`config.mk`:
```
export PLATFORM = ihp-sg13g2
export DESIGN_NAME = jpeg_quantizer
export DESIGN_NICKNAME = d
export VERILOG_FILES = /design/src/rtl/jpeg_quant_pkg.sv /design/src/rtl/jpeg_quant_mulrnd.sv /design/src/rtl/jpeg_quantizer.sv
export SDC_FILE = /design/constraint.sdc
export NUM_CORES = 1
export LEC_CHECK = 0
export BUFFER_PORTS_ARGS = -buffer_cell sg13g2_buf_2
export CORE_ASPECT_RATIO = 0.7
export CORE_MARGIN = 25
export CORE_UTILIZATION = 57
export CTS_CLUSTER_DIAMETER = 200
export CTS_CLUSTER_SIZE = 4
export DETAILED_ROUTE_END_ITERATION = 16
export PLACE_DENSITY = 0.81
export REMOVE_ABC_BUFFERS = 1
export SYNTH_ARGS = -nofsm -noshare
export SYNTH_HDL_FRONTEND = slang
export SYNTH_SLANG_ARGS = --single-unit
```
`constraint.sdc`:
```
create_clock -name clk -period 3.5 [get_ports clk]
set_clock_uncertainty 0.05 [all_clocks]
set_input_delay 0.35 -clock clk [delete_from_list [all_inputs] [get_ports clk]]
set_output_delay 0.35 -clock clk [all_outputs]
set_load 0.05 [all_outputs]
```
`src/rtl/jpeg_quant_pkg.sv`:
```
// Shared widths, types and the default luminance reciprocal table for jpeg_quantizer.
// Table entries are round(2^16/Q) for the quality-50 luminance table, listed in zigzag order.
package jpeg_quant_pkg;

    localparam int COEF_W  = 12;
    localparam int OUT_W   = 11;
    localparam int RECIP_W = 17;
    localparam int PROD_W  = 28;
    localparam int IDX_W   = 6;

    typedef logic signed [COEF_W-1:0]  coef_t;
    typedef logic signed [OUT_W-1:0]   qcoef_t;
    typedef logic        [RECIP_W-1:0] recip_t;
    typedef logic        [PROD_W-1:0]  prod_t;
    typedef logic        [IDX_W-1:0]   idx_t;

    localparam qcoef_t QMAX = qcoef_t'(1023);
    localparam qcoef_t QMIN = qcoef_t'(-1024);

    localparam recip_t DEFAULT_RECIP [64] = '{
        17'd4096, 17'd5958, 17'd5461, 17'd4681, 17'd5461, 17'd6554, 17'd4096, 17'd4681,
        17'd5041, 17'd4681, 17'd3641, 17'd3855, 17'd4096, 17'd3449, 17'd2731, 17'd1638,
        17'd2521, 17'd2731, 17'd2979, 17'd2979, 17'd2731, 17'd1337, 17'd1872, 17'd1771,
        17'd2260, 17'd1638, 17'd1130, 17'd1285, 17'd1074, 17'd1092, 17'd1150, 17'd1285,
        17'd1170, 17'd1192, 17'd1024, 17'd910,  17'd712,  17'd840,  17'd1024, 17'd964,
        17'd753,  17'd950,  17'd1192, 17'd1170, 17'd819,  17'd601,  17'd809,  17'd753,
        17'd690,  17'd669,  17'd636,  17'd630,  17'd636,  17'd1057, 17'd851,  17'd580,
        17'd542,  17'd585,  17'd655,  17'd546,  17'd712,  17'd649,  17'd636,  17'd662
    };

endpackage

```
`src/rtl/jpeg_quant_mulrnd.sv`:
```
// Stages S1-S2 of the quantizer: magnitude x reciprocal, round half away from zero,
// reapply sign and saturate. Both stages advance only when en is high.
module jpeg_quant_mulrnd
    import jpeg_quant_pkg::*;
(
    input  logic                      clk,
    input  logic                      rst,
    input  logic                      en,
    input  logic                      in_valid,
    input  logic signed [COEF_W-1:0]  in_coef,
    input  logic [RECIP_W-1:0]        in_recip,
    input  logic [IDX_W-1:0]          in_idx,
    output logic                      out_valid,
    output logic signed [OUT_W-1:0]   out_coef,
    output logic [IDX_W-1:0]          out_idx
);

    logic          s1_valid;
    prod_t         s1_prod;
    logic          s1_neg;
    idx_t          s1_idx;
    logic [11:0]   abs_coef;
    logic [11:0]   mag;
    qcoef_t        sat_coef;

    // -(-2048) wraps to 12'h800, which read as unsigned is the correct magnitude.
    assign abs_coef = in_coef[COEF_W-1] ? 12'(-in_coef) : 12'(in_coef);

    always_ff @(posedge clk) begin
        if (rst) begin
            s1_valid <= 1'b0;
        end else if (en) begin
            s1_valid <= in_valid;
        end
    end

    // NOTE: datapath registers skip reset; the valid bit alone says whether they mean anything.
    always_ff @(posedge clk) begin
        if (en) begin
            s1_prod <= PROD_W'(abs_coef) * PROD_W'(in_recip);
            s1_neg  <= in_coef[COEF_W-1];
            s1_idx  <= in_idx;
        end
    end

    assign mag = 12'((s1_prod + prod_t'(32768)) >> 16);

    // NOTE: give every always_comb output a default first so no path can infer a latch.
    always_comb begin
        sat_coef = '0;
        if (s1_neg) begin
            sat_coef = (mag > 12'd1024) ? QMIN : qcoef_t'(-mag);
        end else begin
            sat_coef = (mag > 12'd1023) ? QMAX : qcoef_t'(mag);
        end
    end

    // NOTE: sequential state uses non-blocking assignment so every stage samples pre-edge values.
    always_ff @(posedge clk) begin
        if (rst) begin
            out_valid <= 1'b0;
            out_coef  <= '0;
            out_idx   <= '0;
        end else if (en) begin
            out_valid <= s1_valid;
            out_coef  <= sat_coef;
            out_idx   <= s1_idx;
        end
    end

endmodule

```
`src/rtl/jpeg_quantizer.sv`:
```
// JPEG coefficient quantizer: handshake, zigzag index counter, reciprocal table and S0.
// Define QTABLE_LOAD_EN to get a writable table (qt_* ports); otherwise the table is a ROM.
module jpeg_quantizer
    import jpeg_quant_pkg::*;
(
    input  logic                      clk,
    input  logic                      rst,
    input  logic                      in_valid,
    output logic                      in_ready,
    input  logic signed [COEF_W-1:0]  in_coef,
    output logic                      out_valid,
    input  logic                      out_ready,
    output logic signed [OUT_W-1:0]   out_coef,
    output logic [IDX_W-1:0]          out_idx,
    output logic                      out_eob
`ifdef QTABLE_LOAD_EN
    ,
    input  logic                      qt_we,
    input  logic [IDX_W-1:0]          qt_addr,
    input  logic [RECIP_W-1:0]        qt_data
`endif
);

    logic   adv;
    idx_t   idx_cnt;
    logic   s0_valid;
    coef_t  s0_coef;
    idx_t   s0_idx;
    recip_t s0_recip;

    // The whole pipeline moves together whenever the output slot is free or being drained.
    assign adv      = !out_valid || out_ready;
    assign in_ready = adv;
    assign out_eob  = out_valid && (out_idx == idx_t'(63));

    always_ff @(posedge clk) begin
        if (rst) begin
            idx_cnt  <= '0;
            s0_valid <= 1'b0;
        end else if (adv) begin
            s0_valid <= in_valid;
            if (in_valid) begin
                idx_cnt <= idx_cnt + idx_t'(1);
            end
        end
    end

    always_ff @(posedge clk) begin
        if (adv && in_valid) begin
            s0_coef <= in_coef;
            s0_idx  <= idx_cnt;
        end
    end

`ifdef QTABLE_LOAD_EN
    recip_t qtable [64];

    // A write lands at the edge, so a same-cycle S0 read of that entry still sees the old value.
    always_ff @(posedge clk) begin
        if (rst) begin
            for (int i = 0; i < 64; i++) begin
                qtable[i] <= DEFAULT_RECIP[i];
            end
        end else if (qt_we) begin
            qtable[qt_addr] <= qt_data;
        end
    end

    assign s0_recip = qtable[s0_idx];
`else
    assign s0_recip = DEFAULT_RECIP[s0_idx];
`endif

    jpeg_quant_mulrnd u_mulrnd (
        .clk       (clk),
        .rst       (rst),
        .en        (adv),
        .in_valid  (s0_valid),
        .in_coef   (s0_coef),
        .in_recip  (s0_recip),
        .in_idx    (s0_idx),
        .out_valid (out_valid),
        .out_coef  (out_coef),
        .out_idx   (out_idx)
    );

endmodule
```
==> results summary <==
In this run the clock root is driven by a buf_8. In the final layout, the share of cells above drive strength 1 is 0.118. Entering global routing, the biggest net connects 9 pins. Summing over every cut layer, the via total after detailed routing is about 20000. The global-route total usage across every layer came out at 0.160. The synthesized netlist occupies a cell area of 23700 um2.

The final-layout setup total negative slack came out at -6.65 ns. The sort of element at the start of the critical path is a flip-flop. The post-synthesis sequential area ratio is 0.124.

Of the total synthesized cell area, the portion taken by AND, OR, NAND and NOR gates is 0.357. TritonCTS built the clock tree. The port buffer count came out at 35. The number of nets with antenna violations after detailed routing is 0.

The fraction of the mapped netlist area in compound gates came to 0.227. The most numerous cell type found on the critical path is buf_1. The max-slew headroom at the worst pin came out at 0.826. The die covers between 60000 and 70000 um2. Setup repair after global routing could not meet its margin everywhere. The floorplan has 44 rows. The number of placed I/O pins came out at 36. After detailed routing, the number of vias per cell comes to just under 7. The weighted congestion at the end of routability-driven global placement is between 0.5 and 0.6.

For this configuration, the core starts out at a cell density of 0.586. The pre-antenna-repair detailed-routing pass consisted of 5 iterations. The width of the die is 293 um. The standard cell with the maximum stage delay on the critical path is dfrbpq_2. The height of the die came out at ~220 um. The H-tree was split into 4 levels. The clock insertion delay at the later pin of the skew report is slightly above 0.3 ns.

Setup violations remaining at the end of the flow were counted as 9. The final reports fail on setup timing. The multi-input combinational cells in the finished layout cover a total of roughly 18000 um2. On the worst path, the slowest cell contributes a delay of about 0.24 ns. The total wirelength of the detailed-routed design came out at 81900 um.

In this run the mean area of a mapped cell was between 10 and 15 um2. The number of max-slew violations in the final report is 0. Max-cap violations in this run came to 0. The initial antenna violation count came out at 0. Measured against the total synthesized area, the mux share comes to 0.0262.

The xor/xnor share of the synthesized area is 0.138. The synthesized instance count is 2114. The HPWL reported at the end of detailed placement is approximately 57000 um. The number of sinks driven by the clock tree is 60. The shortest clock period the worst path allows after layout came out at approximately 4.4 ns. The clock-pin slew on the worst setup and hold paths is 0.03 ns.

For this run, design rule violations remaining after detail routing come to 0. The net count of the finished layout is around 2900. The total overflow left after global routing is 0. The final hold violation count came to 0.

Dividing the detail-routed wire length by the instance count gives between 20 and 30 um. The run finished, with violations left. The highest attainable clock frequency is 228 MHz.

The final worst-path cycle share is 1.25. The slew at the pin closest to its max-slew limit came out at about 0.44 ns. The sequential cell area is 2950 um2. The detailed router finished its first iteration with between 2000 and 3000 violations. The number of tap cells added at floorplan is 0.

The number of hold buffers added after cts is 0. Before CTS, the worst setup slack after placement is -0.826 ns. The growth of design area from synthesis to finish came out at 29.9%. The total power density per cell area came out at between 200 and 250 nW/um2. The type of destination of the critical path is a flip-flop.

The number of buffers between clock root and the deepest sink came out at 3. The count of distinct cell types in the synthesized netlist is just over 40. For the worst setup path, the data arrival time is between 4 and 5 ns.

After synthesis the netlist holds a flip-flop and latch count of 60. The layout has 1649 filler cells. The floorplan step defined a core boundary enclosing between 40000 and 50000 um2. The leakage component of the power came out at 862 nW. Across the VDD grid, the largest voltage drop is between 0.007 and 0.008 V. The worst setup path is of the flip-flop to flip-flop kind.

The maximum fanout along the worst path came out at 6. The max-fanout violation count came out at 0. The post-layout worst setup margin is -0.883 ns. The most used flip-flop cell after synthesis is dfrbpq_1. The critical path required time came out at around 3.6 ns. The diode insertion count for antenna repair came out at 0. The final design area excluding fillers is about 31000 um2. The placed instances occupy a cell area of 28300 um2. The first-pass GRT wire length is approximately 120000 um. The number of global-route vias before repair was about 18000. In this run the worst hold path is classified as primary input to flip-flop. After synthesis, the largest family of logic cells by area is simple AND/OR/NAND/NOR gates. The clock buffer count from CTS came out at 25.

The Yosys warning count came out at 1.
state kept, by name, indices dropped and copies added (netlist names), 6 cells and up:
name	count
idx_cnt	6
s0_idx	6
u_mulrnd.out_idx	6
u_mulrnd.s1_idx	6
s0_coef	12
u_mulrnd.out_coef	11
u_mulrnd.s1_prod	9
logic make-up (layout without fill, tap and decap cells):
kind of cell | Yosys count | in the layout
compound gates | 525 | 525
xor+xnor | 225 | 225
buf+inv | 318 | 1072
flops | 60 | 60
mux | 33 | 33
other cells | 1 | 60
simple gates | 952 | 952
Yosys cell counts, drive strengths merged (32+ instances only):
library cell / number / area share
buf: 277 / 0.12
nand2: 243 / 0.075
nor2: 200 / 0.062
o21ai: 200 / 0.077
xnor2: 165 / 0.10
a21oi: 158 / 0.062
nand3: 100 / 0.038
nand2b: 71 / 0.028
a21o: 61 / 0.033
a22oi: 60 / 0.028
dfrbpq: 60 / 0.12
xor2: 60 / 0.037
nor3: 57 / 0.023
and2: 52 / 0.020
nor2b: 52 / 0.020
a221oi: 46 / 0.028
inv: 41 / 0.0096
nand4: 37 / 0.017
or2: 36 / 0.014
mux2: 32 / 0.025
cell usage in the layout (no fill, tap or decap), types with 24 or more instances in the layout:
cell | Yosys | final
buf_1 | 143 | 791
nand2_1 | 238 | 233
o21ai_1 | 200 | 200
nor2_1 | 194 | 184
xnor2_1 | 165 | 165
buf_2 | 75 | 154
a21oi_1 | 152 | 142
nand3_1 | 100 | 100
nand2b_1 | 69 | 66
a22oi_1 | 60 | 60
xor2_1 | 60 | 60
tiehi | 1 | 60
a21o_1 | 59 | 57
dfrbpq_1 | 60 | 54
nor3_1 | 53 | 47
and2_1 | 52 | 47
buf_8 | 22 | 47
a221oi_1 | 46 | 46
nor2b_1 | 52 | 44
inv_1 | 39 | 40
nand4_1 | 37 | 37
or2_1 | 36 | 35
mux2_1 | 32 | 31
buf_4 | 37 | 24
worst paths after layout:
path                   startpoint              endpoint  slack, ns  cells past startpoint
max                     s0_idx[3]  u_mulrnd.s1_prod[20]      -0.88                     33
min                           rst            idx_cnt[4]       0.16                      2
max reg2reg             s0_idx[3]  u_mulrnd.s1_prod[20]      -0.88                     33
min reg2reg  u_mulrnd.out_coef[9]  u_mulrnd.out_coef[9]       0.25                      2
routing by layer:
metal   vias up  wire length, um  track usage
Metal3     2268            31600        0.228
Metal5        -             1410      0.00347
Metal4      198            15400       0.0509
Metal1     8801                -            -
Metal2     8842            33500        0.379
stage by stage:
stage	utilization	cells	hold slack, ns	power, mW
5_1_grt	0.761	2927	0.134	7.65
3_5_place_dp	0.701	2778	0.228	5.58
3_3_place_gp	0.701	2778	0.225	5.34
4_1_cts	0.752	2892	0.113	6.87
6_report	0.761	2927	0.161	7.26
2_1_floorplan	-	1896	0.213	3.81
where the power goes:
part,switching (mW),total (mW),internal [mW]
combinational,2.84,5.03,2.19
clock,0.348,1.04,0.690
sequential,0.0815,1.19,1.11
critical path: cells and delay by family (launching register included):
family / cells / cell delay (ns)
XOR/XNOR: 3 / 0.47
flip-flops: 1 / 0.24
AO/OA/AOI/OAI: 13 / 1.67
AND/OR/NAND/NOR: 7 / 0.82
buffers and inverters: 10 / 1.00
what timing repair did:
| action | in CTS | in global routing |
|---|---|---|
| pin swaps | 124 | 96 |
| setup endpoints to repair | 9 | 9 |
| resized for setup | 114 | 33 |
| setup buffers | 89 | 38 |
| hold endpoints to repair | 0 | 0 |
area by class of cell:
| type | count | area share |
|---|---|---|
| clock buffers | 25 | 0.0249 |
| flip-flops and latches | 60 | 0.0960 |
| multi-input cells | 1735 | 0.585 |
| clock inverters | 4 | 0.000708 |
| repair buffers | 1002 | 0.271 |
| tie cells | 60 | 0.0142 |
| inverters | 41 | 0.00803 |
Note: power is estimated with default switching activity, not from simulation.
